===== config.mk =====
export PLATFORM = ihp-sg13g2
export DESIGN_NAME = riscv_mc_control
export DESIGN_NICKNAME = d
export VERILOG_FILES = /design/src/rtl/riscv_mc_control.sv
export SDC_FILE = /design/constraint.sdc
export NUM_CORES = 1
export LEC_CHECK = 0
export ABC_AREA = 1
export ABC_CLOCK_PERIOD_IN_PS = 1000
export BUFFER_PORTS_ARGS = -buffer_cell sg13g2_buf_4
export CAP_MARGIN = 20
export CORE_AREA = 25 25 88 91
export CTS_BUF_LIST = sg13g2_buf_8
export CTS_CLUSTER_SIZE = 4
export DETAILED_ROUTE_END_ITERATION = 8
export DIE_AREA = 0 0 113 116
export HOLD_SLACK_MARGIN = 0.03
export PLACE_DENSITY = 0.76
export SLEW_MARGIN = 10
export SYNTH_ARGS = -nofsm -noshare
export SYNTH_HDL_FRONTEND = slang
export SYNTH_SLANG_ARGS = --single-unit
export TNS_END_PERCENT = 100

===== constraint.sdc =====
create_clock -name clk -period 1 [get_ports clk]
set_input_delay 0.15 -clock clk [delete_from_list [all_inputs] [get_ports clk]]
set_output_delay 0.15 -clock clk [all_outputs]
set_load 0.005 [all_outputs]

===== src/rtl/riscv_mc_control.sv =====
// riscv_mc_control: multicycle control FSM for the RISC-V datapath.
// Sequences FETCH/DECODE/EXEC/MEM/WB, waits on a bounded memory handshake
// and traps on illegal opcodes or memory timeouts.
// Optional feature macro: RISCV_MC_PERF_EN adds cycle_cnt / instret_cnt.
module riscv_mc_control #(
  parameter int MEM_TIMEOUT = 15,
  parameter int PERF_W      = 32
) (
  input  logic        clk,
  input  logic        reset,
  input  logic [6:0]  opcode,
  input  logic [2:0]  funct3,
  input  logic        funct7_5,
  input  logic        zero,
  input  logic        mem_ready,
  output logic [2:0]  state,
  output logic        pc_write,
  output logic [1:0]  pc_src,
  output logic        ir_write,
  output logic        mem_req,
  output logic        mem_we,
  output logic        mem_addr_sel,
  output logic        reg_write,
  output logic [1:0]  wb_sel,
  output logic        alu_src_b,
  output logic [3:0]  alu_op,
  output logic        instret_pulse,
  output logic        halt,
  output logic [1:0]  trap_cause
`ifdef RISCV_MC_PERF_EN
  ,
  output logic [PERF_W-1:0] cycle_cnt,
  output logic [PERF_W-1:0] instret_cnt
`endif
);

  typedef enum logic [2:0] {
    S_FETCH  = 3'd0,
    S_DECODE = 3'd1,
    S_EXEC   = 3'd2,
    S_MEM    = 3'd3,
    S_WB     = 3'd4,
    S_TRAP   = 3'd5
  } state_t;

  localparam logic [6:0] OP_R   = 7'b0110011;
  localparam logic [6:0] OP_I   = 7'b0010011;
  localparam logic [6:0] OP_LW  = 7'b0000011;
  localparam logic [6:0] OP_SW  = 7'b0100011;
  localparam logic [6:0] OP_BR  = 7'b1100011;
  localparam logic [6:0] OP_JAL = 7'b1101111;

  localparam logic [7:0] TIMEOUT_C = 8'(MEM_TIMEOUT);

  // Elaboration-time parameter sanity hooks (empty when parameters are legal).
  if (MEM_TIMEOUT < 1 || MEM_TIMEOUT > 255) begin : g_bad_mem_timeout
  end
  if (PERF_W < 1) begin : g_bad_perf_w
  end

  state_t      state_r;
  logic [7:0]  wait_cnt_r;
  logic [1:0]  cause_r;
  logic        timeout_s;
  logic        taken_s;

  // The registered count equals MEM_TIMEOUT once that many request cycles went
  // unanswered; that cycle is the last chance and mem_ready still wins in it.
  assign timeout_s = (wait_cnt_r == TIMEOUT_C) && !mem_ready;
  assign taken_s   = ((funct3 == 3'b000) && zero) || ((funct3 == 3'b001) && !zero);
  assign state     = state_r;

  // State register, memory wait counter and latched trap cause.
  always_ff @(posedge clk or posedge reset) begin
    if (reset) begin
      state_r    <= S_FETCH;
      wait_cnt_r <= 8'd0;
      cause_r    <= 2'b00;
    end else begin
      case (state_r)
        S_FETCH: begin
          if (mem_ready) begin
            state_r    <= S_DECODE;
            wait_cnt_r <= 8'd0;
          end else if (timeout_s) begin
            state_r <= S_TRAP;
            cause_r <= 2'b10;
          end else begin
            wait_cnt_r <= wait_cnt_r + 8'd1;
          end
        end
        S_DECODE: begin
          wait_cnt_r <= 8'd0;
          case (opcode)
            OP_R, OP_I, OP_LW, OP_SW, OP_JAL: state_r <= S_EXEC;
            OP_BR: begin
              if (funct3[2:1] == 2'b00) begin
                state_r <= S_EXEC;
              end else begin
                state_r <= S_TRAP;
                cause_r <= 2'b01;
              end
            end
            default: begin
              state_r <= S_TRAP;
              cause_r <= 2'b01;
            end
          endcase
        end
        S_EXEC: begin
          case (opcode)
            OP_LW, OP_SW:       state_r <= S_MEM;
            OP_BR:              state_r <= S_FETCH;
            OP_R, OP_I, OP_JAL: state_r <= S_WB;
            default: begin
              state_r <= S_TRAP;
              cause_r <= 2'b01;
            end
          endcase
        end
        S_MEM: begin
          if (mem_ready) begin
            state_r    <= (opcode == OP_LW) ? S_WB : S_FETCH;
            wait_cnt_r <= 8'd0;
          end else if (timeout_s) begin
            state_r <= S_TRAP;
            cause_r <= 2'b10;
          end else begin
            wait_cnt_r <= wait_cnt_r + 8'd1;
          end
        end
        S_WB:    state_r <= S_FETCH;
        S_TRAP:  state_r <= S_TRAP;
        default: begin
          state_r <= S_TRAP;
          cause_r <= 2'b01;
        end
      endcase
    end
  end

  // Datapath controls decoded from the current state and inputs; all zero in reset.
  always_comb begin
    pc_write      = 1'b0;
    pc_src        = 2'b00;
    ir_write      = 1'b0;
    mem_req       = 1'b0;
    mem_we        = 1'b0;
    mem_addr_sel  = 1'b0;
    reg_write     = 1'b0;
    wb_sel        = 2'b00;
    alu_src_b     = 1'b0;
    alu_op        = 4'b0000;
    instret_pulse = 1'b0;
    halt          = 1'b0;
    trap_cause    = 2'b00;
    if (reset) begin
      halt = 1'b0;
    end else begin
      case (state_r)
        S_FETCH: begin
          mem_req  = 1'b1;
          ir_write = mem_ready;
        end
        S_EXEC: begin
          case (opcode)
            OP_R: alu_op = {funct7_5, funct3};
            OP_I: begin
              alu_op    = {(funct3 == 3'b101) ? funct7_5 : 1'b0, funct3};
              alu_src_b = 1'b1;
            end
            OP_LW, OP_SW: alu_src_b = 1'b1;
            OP_BR: begin
              alu_op        = 4'b1000;
              pc_write      = 1'b1;
              pc_src        = taken_s ? 2'b01 : 2'b00;
              instret_pulse = 1'b1;
            end
            default: alu_op = 4'b0000;
          endcase
        end
        S_MEM: begin
          mem_req      = 1'b1;
          mem_addr_sel = 1'b1;
          mem_we       = (opcode == OP_SW);
          if (mem_ready && (opcode == OP_SW)) begin
            pc_write      = 1'b1;
            instret_pulse = 1'b1;
          end else begin
            pc_write = 1'b0;
          end
        end
        S_WB: begin
          reg_write     = 1'b1;
          pc_write      = 1'b1;
          instret_pulse = 1'b1;
          wb_sel        = (opcode == OP_LW) ? 2'b01 : ((opcode == OP_JAL) ? 2'b10 : 2'b00);
          pc_src        = (opcode == OP_JAL) ? 2'b10 : 2'b00;
        end
        S_TRAP: begin
          halt       = 1'b1;
          trap_cause = cause_r;
        end
        default: halt = 1'b0;
      endcase
    end
  end

`ifdef RISCV_MC_PERF_EN
  // Performance counters: frozen in TRAP, wrap naturally at PERF_W bits.
  always_ff @(posedge clk or posedge reset) begin
    if (reset) begin
      cycle_cnt   <= '0;
      instret_cnt <= '0;
    end else begin
      if (state_r != S_TRAP) begin
        cycle_cnt <= cycle_cnt + PERF_W'(1);
      end
      if (instret_pulse) begin
        instret_cnt <= instret_cnt + PERF_W'(1);
      end
    end
  end
`endif

endmodule


==> impl_metrics.csv, run 1 <==
group,metric,value,unit
outcome,outcome,"finished, violations left",
outcome,violations,"setup timing",
place,pre_cts_slack,-0.0812,ns
timing,fin_crit_sh,116,%
clock_tree,cts-root-buf,"buf_8",
hold_path,hold_class,"flip-flop to flip-flop",
final_layout,antenna_cells,0,
global_routing,grt_pass1_wl,8350,um
timing,worst_pin_slew,0.234,ns
timing,period_minus_slack,1.16,ns
final_layout,design_area,2960,sq um
clock_tree,h-tree-depth,1,
critical_path,cp-end-kind,"primary output",
global_routing,antenna_found_initial,0,
timing,clock_skew,0.000442,ns
pwr,leakage,91.8,nW
routing,dr.first_iter.drc_count,88,
logic_synthesis,synth_flop_cell,"dfrbpq_1",
global_routing,track_usage,5.61,%
routing,drt_first_pass_iters,4,
final_layout,fin_nets,266,
routing,ant_nets,0,
routing,avgRoutedWirePerCell,21.4,um
logic_synthesis,synth.most_common_cell,"nand2_1",
clock_tree,clock_sinks,13,
place,io_buffer_count,36,
logic_synthesis,yosys.area_share.xor_xnor,0.763,%
floorplanning,coreArea,4010,sq um
critical_path,crit_type,"flip-flop to primary output",
routing,drc,0,
critical_path,reg2reg_depth,10,
critical_path,worstPathRequired,0.85,ns
timing,slew_violations,0,
timing,worst_slack,-0.158,ns
floorplanning,die_area,13100,sq um
final_layout,final_layout_size_suffix_gt1_share,34.8,%
timing,relSlewSlack,90.7,%
floorplanning,start_util,47.5,%
timing,rsz0062_at_grt,"yes",
routing,wl,5360,um
routing,dr_total_vias,1349,
place,place_congestion,0.548,
routing,via_per_inst,5.40,
logic_synthesis,ys_ff_latch,13,
clock_tree,clk_latency,0.13,ns
logic_synthesis,synth_nets,182,
timing,final-hold-violation-count,0,
logic_synthesis,netlist_top_cells_area,"dfrbpq_1 33%, nand2_1 11%, nor2_1 9.5%, nand3_1 8.6%, inv_1 7.4%",
final_layout,fillCellCount,180,
logic_synthesis,synth.largest_area_cell,"dfrbpq_1",
logic_synthesis,synth_comb_area_leader,"simple AND/OR/NAND/NOR gates",
timing,max_freq,864,MHz
floorplanning,taps,0,
logic_synthesis,synth_compound_area_share,8.39,%
logic_synthesis,seq_area_frac_synth,33.5,%
logic_synthesis,netlist_top_cells_count,"28 x nand2_1, 26 x inv_1, 25 x nor2_1",
place,post-dp-hpwl,4280,um
floorplanning,rows,17,
floorplanning,dieWidth,113,um
logic_synthesis,syn_area,1900,sq um
global_routing,grt_util_metal4,0.246,%
floorplanning,io_pins,37,
timing,drv_fanout,0,
floorplanning,die_h,116,um
place,dpl-instance-area,2650,sq um
clock_tree,cts.clk_slew.worst_paths,0.03,ns
timing,fin_hold_ws,0.291,ns
clock_tree,cts.path.max_buffers,2,
final_layout,syn_to_final_growth,55.8,%
critical_path,start_kind,"flip-flop",
pwr,max-vdd-ir-drop,5570,uV
hold_path,hold_path_depth,2,
critical_path,crit_fanout,3,
global_routing,grt_overflow,0,
logic_synthesis,yosys.area.top_type_share,33.5,%
logic_synthesis,ys.warnings.count,1,
logic_synthesis,synthMuxAreaShare,0,%
logic_synthesis,yosysUniqueCellTypes,22,
global_routing,grt_pass1_vias,1383,
flow_run,drv_cap,0,
clock_tree,cts_buffers,3,
global_routing,grt_max_degree,9,
clock_tree,cts_tree,"built",
logic_synthesis,avgSynthCellArea,11.4,sq um
pwr,powerDensity,713,nW/um^2
logic_synthesis,synthSimpleGateAreaFrac,47.1,%
global_routing,busiest_layer,"Metal2",
logic_synthesis,synthCells,167,
clock_tree,cts_hold_buffers,0,
global_routing,use_metal3,9.15,%
critical_path,worst-endpoint-arrival,1.01,ns
timing,setup-violations-final,27,
global_routing,grt_use_metal2,13.5,%
==> metal layers <==
| metal | vias up | wire length, um | part of all wire [%] |
|---|---|---|---|
| Metal5 | - | 12 | 0.22 |
| Metal4 | 2 | 234 | 4.4 |
| Metal3 | 42 | 2380 | 44 |
| Metal2 | 597 | 2740 | 51 |
| Metal1 | 708 | - | - |
==> path summary, 6_finish.rpt <==
path	start	end	slack [ns]
max	state[2]	alu_op[3]	-0.16
min	cause_r[0]	cause_r[0]	0.29
max reg2reg	state[2]	wait_cnt_r[0]	-0.12
min reg2reg	cause_r[0]	cause_r[0]	0.29
max in group asynchronous	reset	wait_cnt_r[1]	0.27
min in group asynchronous	reset	cause_r[0]	0.43
==> flip-flops by register name, indices dropped and copies added, names as in the netlist <==
register    flops
cause_r         2
state           3
wait_cnt_r      8
==> final cells by class <==
class	instances	area [sq um]	area share, %
clock buffers	3	70.8	2.39
multi-input cells	122	1170	39.4
inverters	30	185	6.24
repair buffers	81	894	30.2
clock inverters	1	5.44	0.184
flip-flops and latches	13	640	21.6
==> power breakdown <==
group / internal, W / switching [W]
Combinational: 0.000374 / 0.000429
Clock: 0.000225 / 0.000129
Sequential: 0.000891 / 0.0000655
==> through the flow <==
step | cells | util, % | total power, W | TNS (ns)
2_1_floorplan | 167 | - | 0.00131 | 0
3_3_place_gp | 233 | 66.1 | 0.00162 | -0.190
3_5_place_dp | 233 | 66.1 | 0.00165 | -0.639
4_1_cts | 249 | 72.4 | 0.00208 | -1.58
5_1_grt | 250 | 73.9 | 0.00223 | -4.14
6_report | 250 | 73.9 | 0.00211 | -2.18
==> cells in the final DEF (no fill, tap or decap), drive strengths merged <==
cell type and instances:
buf 84, nand2 33, inv 31, nor2 28, nand3 18, nor3 14
dfrbpq 13, a21oi 13, nor2b 5, o21ai 4, and2 2, nand2b 2
xnor2 1, nand4 1, nor4 1
==> cells by family (layout without fill, tap and decap cells) <==
family                    count (synthesis)  count (layout)
and+or+nand+nor                         104             104
buffers and inverters                    32             115
AOI/OAI and AO/OA                        17              17
DFF                                      13              13
xor gates and xnor gates                  1               1
==> critical path, stage by stage, from the launching register on <==
cell      delay (ns)
dfrbpq_2        0.21
inv_8           0.03
buf_1           0.07
nand2_2         0.06
nor2_2          0.07
nand2_2         0.09
nor2_2          0.08
inv_2           0.04
o21ai_1         0.10
buf_4           0.12
==> repair_timing <==
item | 4_1_cts | 5_1_grt
setup endpoints to repair | 27 | 32
gates resized for setup | 17 | 14
pin swaps | 6 | 1
setup buffers | 13 | 4
No activity file was read; power rests on OpenSTA's default activity.
==> run 2: changes to the inputs <==
- ABC_AREA: 1 -> default
- PLACE_DENSITY: 0.76 -> 0.74
- SKIP_LAST_GASP: default -> 1
==> run 2 against run 1 <==
- the flow still finishes with violations (setup timing)
- worst setup slack got worse by 0.0058 ns
- sequential share of layout area barely moved
- cell count fell by 8.0%
- first-iteration DRC count fell by 14%
- critical path depth fell by 3
- wire length rose by 1.9%
- count of clock-buffer cells in the layout did not move
- largest power group unchanged
- highest routed layer is now Metal4
- via count fell by 0.52%
- combinational power fell by 81%
- critical endpoint is now alu_op[1]
- clock power barely moved
- sequential cell count did not move
==> impl_metrics.csv, run 2 <==
group,metric,value,unit
flow_run,drv_cap,0,
logic_synthesis,seq_area_frac_synth,34.6,%
pwr,switchingPower,0.000210,W
floorplanning,taps,0,
global_routing,track_usage,5.76,%
routing,via_per_inst,5.83,
logic_synthesis,synth_flop_cell,"dfrbpq_1",
critical_path,crit_type,"flip-flop to primary output",
routing,dr.first_iter.drc_count,76,
global_routing,antenna_found_initial,0,
floorplanning,rows,17,
hold_path,hold_class,"input port to flip-flop",
floorplanning,die_area,13100,sq um
pwr,max-vdd-ir-drop,9360,uV
global_routing,grt_pass1_vias,1322,
global_routing,grt_overflow,0,
routing,drc,0,
critical_path,ff2ff_setup_slack,-0.05,ns
outcome,violations,"setup timing",
final_layout,seq_area,642,sq um
critical_path,worstPathRequired,0.85,ns
logic_synthesis,ys_ff_latch,13,
timing,worst_pin_slew,0.201,ns
logic_synthesis,netlist_top_cells_area,"dfrbpq_1 35%, and2_1 6.9%, nor2_1 6.7%, a21oi_1 4.9%, a22oi_1 3.5%",
critical_path,max_stage_delay,0.20,ns
logic_synthesis,synth.largest_area_cell,"dfrbpq_1",
critical_path,crit_slowest_cell,"dfrbpq_2",
timing,setup_tns,-1.94,ns
critical_path,cp.buffers_inverters,1,
timing,worst_slack,-0.164,ns
clock_tree,cts_tree,"built",
timing,slew_violations,0,
final_layout,antenna_cells,0,
critical_path,cp_cell_sequence,"nor2b_2 > nor2b_2 > and3_2 > and2_2 > and2_1 > buf_4",
hold_path,hold_path_depth,4,
routing,avgRoutedWirePerCell,23.7,um
logic_synthesis,synth.most_common_cell,"nor2_1",
critical_path,crit_fanout,4,
timing,rsz0062_at_grt,"yes",
timing,fin_crit_sh,116,%
logic_synthesis,syn_area,1840,sq um
global_routing,grt_max_degree,9,
logic_synthesis,ys.warnings.count,1,
critical_path,path_depth,6,
logic_synthesis,synth_nets,156,
routing,ant_nets,0,
pwr,powerDensity,417,nW/um^2
critical_path,critical-path-top-delay-family,"simple AND/OR/NAND/NOR gates",
critical_path,worst-endpoint-arrival,1.01,ns
pwr,power_frac_seq,58.7,%
logic_synthesis,synthCells,141,
clock_tree,cts.clk_slew.worst_paths,0.03,ns
timing,setup-violations-final,24,
final_layout,final_layout_size_suffix_gt1_share,32.6,%
final_layout,fin_nets,246,
place,dp.cells,212,
pwr,internal_power,0.00103,W
final_layout,multi_input_area,1190,sq um
place,pre_cts_slack,-0.0514,ns
pwr,design_power_total,0.00124,W
timing,clock_skew,0.00157,ns
final_layout,final_cell_mix,"44 x buf_1, 33 x buf_4, 13 x and2_1, 13 x nor2_1, 10 x dfrbpq_1",
clock_tree,cts_hold_buffers,0,
place,io_buffer_count,36,
routing,wl,5460,um
floorplanning,coreArea,4010,sq um
critical_path,start_kind,"flip-flop",
logic_synthesis,netlist_top_cells_count,"17 x nor2_1, 14 x and2_1, 13 x dfrbpq_1",
timing,final-hold-violation-count,0,
timing,period_minus_slack,1.16,ns
place,place_congestion,0.552,
routing,drt_first_pass_iters,4,
floorplanning,die_h,116,um
pwr,clock_power_share,28.8,%
critical_path,critPathMostFrequentCell,"nor2b_2",
final_layout,largest_reg_flops,8,
clock_tree,cts_buffers,3,
critical_path,cp-end-kind,"primary output",
final_layout,fin_util,74.1,%
outcome,outcome,"finished, violations left",
final_layout,fillCellCount,191,
floorplanning,io_pins,37,
clock_tree,clk_latency,0.13,ns
clock_tree,cts-root-buf,"buf_8",
final_layout,syn_to_final_growth,61.1,%
timing,drv_fanout,0,
final_layout,layout_commonest_cell,"buf_1",
floorplanning,start_util,46.0,%
routing,dr_total_vias,1342,
logic_synthesis,avgSynthCellArea,13.1,sq um
timing,relSlewSlack,92.0,%
pwr,leakage,89.1,nW
final_layout,instances_no_fill,230,
clock_tree,cts.path.max_buffers,2,
timing,max_freq,859,MHz
clock_tree,clock_sinks,13,
logic_synthesis,yosysUniqueCellTypes,32,
logic_synthesis,yosys.area.top_type_share,34.6,%
place,post-dp-hpwl,4240,um
clock_tree,h-tree-depth,1,
critical_path,reg2reg_depth,7,
final_layout,top_register,"wait_cnt_r",
pwr,sw_frac_of_total,17.0,%
pwr,p_comb_share,12.5,%
global_routing,grt_pass1_wl,8520,um
floorplanning,dieWidth,113,um
[run 2: changes by cell type in the layout (fill, tap and decap cells not counted), sizes merged, moves of 6 or more]
cell / delta
a22oi: +6
and2: +12
buf: +9
inv: -21
nand2: -25
nand3: -13
nor2: -10
nor3: -6
or2: +6
[run 2: metrics by stage]
stage               hold WS (ns)  cell area, sq um
finish                     0.269              2970
global route               0.294              2970
CTS                        0.266              2920
detailed placement         0.293              2670
global placement           0.281              2670
floorplan                  0.267              1850
[run 2: worst paths after layout]
kind                                 endpoint     startpoint
worst max-delay path                alu_op[1]       state[1]
worst min-delay path            wait_cnt_r[4]      mem_ready
worst max register to register  wait_cnt_r[1]       state[1]
worst min register to register  wait_cnt_r[3]  wait_cnt_r[3]
max in group asynchronous       wait_cnt_r[4]          reset
min in group asynchronous            state[1]          reset
[run 2: cell families (layout without fill, tap and decap cells)]
family          after synthesis  in the layout  share of synthesized area (%)
compound gates               26             26                           14.5
xor+xnor                      3              3                           2.36
buf+inv                      14            103                           5.02
flops                        13             13                           34.6
simple gates                 85             85                           43.6
[run 2: final cells by class]
| type | count | share of cell area (%) |
|---|---|---|
| inverters | 9 | 1.83 |
| repair buffers | 90 | 33.8 |
| flip-flops and latches | 13 | 21.6 |
| multi-input cells | 114 | 40.2 |
| clock buffers | 3 | 2.38 |
| clock inverters | 1 | 0.183 |
[run 2: routing by layer]
metal   routed length [um]  GRT usage [%]  vias up
Metal4                 186          0.211        0
Metal3                2270           8.57       33
Metal5                   0              0        -
Metal2                3000           14.9      629
Metal1                   -              -      680
[run 2: what timing repair did]
action / 4_1_cts / 5_1_grt
setup buffers: 14 / 8
pin swaps: 14 / 13
hold endpoints to repair: 0 / 0
gates resized for setup: 17 / 11
endpoints found under the setup margin: 23 / 32
[run 2: worst reg2reg max path: stages, from the launching register on]
cell and delay, ns:
dfrbpq_2 0.19, nor2b_2 0.09, buf_1 0.12, or3_1 0.20, buf_8 0.10, nor2_1 0.08
nor2_1 0.05, nor3_1 0.09
[run 2: power groups by stage]
stage | combinational [W] | clock (W) | sequential (W)
after floorplan | 0.0000575 | 0 | 0.000730
after global placement | 0.000130 | 0 | 0.000731
after detailed placement | 0.000134 | 0 | 0.000731
after CTS | 0.000147 | 0.000356 | 0.000725
after global routing | 0.000168 | 0.000378 | 0.000728
final | 0.000154 | 0.000357 | 0.000726
==> run 3: changes to the inputs <==
--- a/config.mk
+++ b/config.mk
@@ -9,11 +9,10 @@
 export BUFFER_PORTS_ARGS = -buffer_cell sg13g2_buf_4
 export CAP_MARGIN = 20
-export CORE_AREA = 25 25 88 91
+export CORE_MARGIN = 25
+export CORE_UTILIZATION = 25
 export CTS_BUF_LIST = sg13g2_buf_8
 export CTS_CLUSTER_SIZE = 4
 export DETAILED_ROUTE_END_ITERATION = 8
-export DIE_AREA = 0 0 113 116
 export HOLD_SLACK_MARGIN = 0.03
-export PLACE_DENSITY = 0.74
 export SKIP_LAST_GASP = 1
 export SLEW_MARGIN = 10
==> constraint.sdc (replaced) <==
create_clock -name clk -period 1 [get_ports clk]
set_input_delay 0.15 -clock clk [delete_from_list [all_inputs] [get_ports clk]]
set_output_delay 0.15 -clock clk [all_outputs]
set_load 0.02 [all_outputs]
==> run 3 against run 2 <==
- the run still ends with setup timing unresolved
- sequential cell count stayed put
- clock skew is 0.0010 ns lower
- via count is 5.7% lower
- first-iteration DRC count is 9.2% lower
- global-route usage is 2.0 points lower
- power is 1.1% lower
- combinational power is 5% lower
- wire length is 3.4% lower
- highest routed layer unchanged
==> impl_metrics.csv, run 3 (synthesis gave the netlist of run 2 again) <==
group,metric,value,unit
critical_path,crit_fanout,3,
final_layout,final_cell_mix,"46 x buf_1, 25 x buf_4, 19 x buf_8",
place,io_buffer_count,36,
final_layout,fin_nets,252,
global_routing,grt_overflow,0,
critical_path,cp-end-kind,"primary output",
global_routing,grt_pass1_wl,7870,um
floorplanning,taps,0,
final_layout,largest_reg_flops,8,
floorplanning,coreArea,7070,sq um
timing,max_freq,836,MHz
routing,via_per_inst,5.36,
timing,final-hold-violation-count,0,
floorplanning,die_h,136,um
place,dpl-instance-area,2700,sq um
floorplanning,start_util,26.1,%
timing,clock_skew,0.000569,ns
timing,worst_slack,-0.196,ns
global_routing,track_usage,3.79,%
routing,ant_nets,0,
routing,wl,5280,um
final_layout,seq_area,642,sq um
timing,worst_pin_slew,0.251,ns
timing,slew_violations,0,
floorplanning,io_pins,37,
final_layout,final_layout_size_suffix_gt1_share,38.1,%
critical_path,worst-endpoint-arrival,1.05,ns
clock_tree,cts-root-buf,"buf_8",
final_layout,instances_no_fill,236,
timing,period_minus_slack,1.20,ns
routing,dr.first_iter.drc_count,69,
critical_path,worstPathRequired,0.85,ns
clock_tree,clock_sinks,13,
hold_path,hold_class,"input port to asynchronous set/reset pin",
clock_tree,cts_buffers,3,
clock_tree,clk_latency,0.13,ns
place,place_congestion,0.527,
global_routing,grt_max_degree,9,
pwr,powerDensity,389,nW/um^2
critical_path,start_kind,"flip-flop",
clock_tree,cts.path.max_buffers,2,
final_layout,antenna_cells,0,
routing,dr_total_vias,1265,
final_layout,design_area,3150,sq um
floorplanning,dieWidth,136,um
final_layout,syn_to_final_growth,70.7,%
final_layout,top_register,"wait_cnt_r",
clock_tree,cts_hold_buffers,0,
floorplanning,die_area,18500,sq um
timing,setup-violations-final,27,
clock_tree,cts_tree,"built",
timing,relSlewSlack,90.0,%
timing,fin_crit_sh,120,%
flow_run,drv_cap,0,
critical_path,crit_type,"flip-flop to primary output",
pwr,max-vdd-ir-drop,3500,uV
final_layout,fillCellCount,450,
place,dp.cells,217,
timing,rsz0062_at_grt,"yes",
global_routing,grt_pass1_vias,1280,
clock_tree,h-tree-depth,1,
pwr,design_power_total,0.00122,W
pwr,leakage,267,nW
final_layout,multi_input_area,1210,sq um
routing,drc,0,
timing,drv_fanout,0,
global_routing,antenna_found_initial,0,
place,post-dp-hpwl,4080,um
outcome,violations,"setup timing",
final_layout,layout_commonest_cell,"buf_1",
routing,avgRoutedWirePerCell,22.4,um
routing,drt_first_pass_iters,5,
floorplanning,rows,22,
clock_tree,cts.clk_slew.worst_paths,0.03,ns
outcome,outcome,"finished, violations left",
run 3: worst max-delay path, stage by stage, from the launching register on:
cell and delay, ns:
dfrbpq_2 0.20, nor2b_2 0.12, nor2b_2 0.13, and3_2 0.16, and2_2 0.12, and2_2 0.11, buf_8 0.08
run 3: final cells by class:
type                       count  share of cell area (%)
clock buffer                   3                    2.25
clock inverter                 1                   0.173
inverter                       9                    1.85
multi-input combinational    114                    38.6
sequential                    13                    20.4
timing repair buffer          96                    36.7
run 3: path summary, 6_finish.rpt:
check                           start  cells after the start  slack, ns       endpoint
setup / recovery             state[1]                      6      -0.20      alu_op[2]
hold / removal                  reset                      2       0.27       state[0]
setup reg to reg             state[1]                      8      -0.05  wait_cnt_r[4]
hold reg to reg            cause_r[1]                      2       0.32     cause_r[1]
max in group asynchronous       reset                      4       0.25  wait_cnt_r[6]
min in group clk            mem_ready                      4       0.28  wait_cnt_r[4]
run 3: timing repair:
action | in CTS | in global routing
setup buffers | 12 | 10
setup endpoints to repair | 21 | 30
gates resized for setup | 20 | 24
endpoints found under the hold margin | 0 | 0
pin swaps | 12 | 20
run 3: through the flow:
step	setup TNS, ns	util, %	hold WS (ns)	setup slack [ns]
final	-2.38	44.5	0.265	-0.196
after global routing	-3.92	44.5	0.272	-0.244
after CTS	-1.56	42.2	0.262	-0.157
after detailed placement	-0.621	38.2	0.288	-0.0801
after global placement	-0.386	38.2	0.286	-0.0613
after floorplan	-0.584	-	0.267	-0.166
run 3: power by group:
| part | switching [W] | internal, W |
|---|---|---|
| registers | 0.00000550 | 0.000719 |
| logic | 0.0000721 | 0.0000753 |
| clock network | 0.000126 | 0.000224 |
| total | 0.000204 | 0.00102 |
run 3: metal layers:
metal / track usage [%] / wire length (um) / vias to the layer above
Metal4: 0 / 102 / 0
Metal2: 9.34 / 2880 / 547
Metal1: - / - / 692
Metal5: 0 / 0 / -
Metal3: 6.16 / 2290 / 26
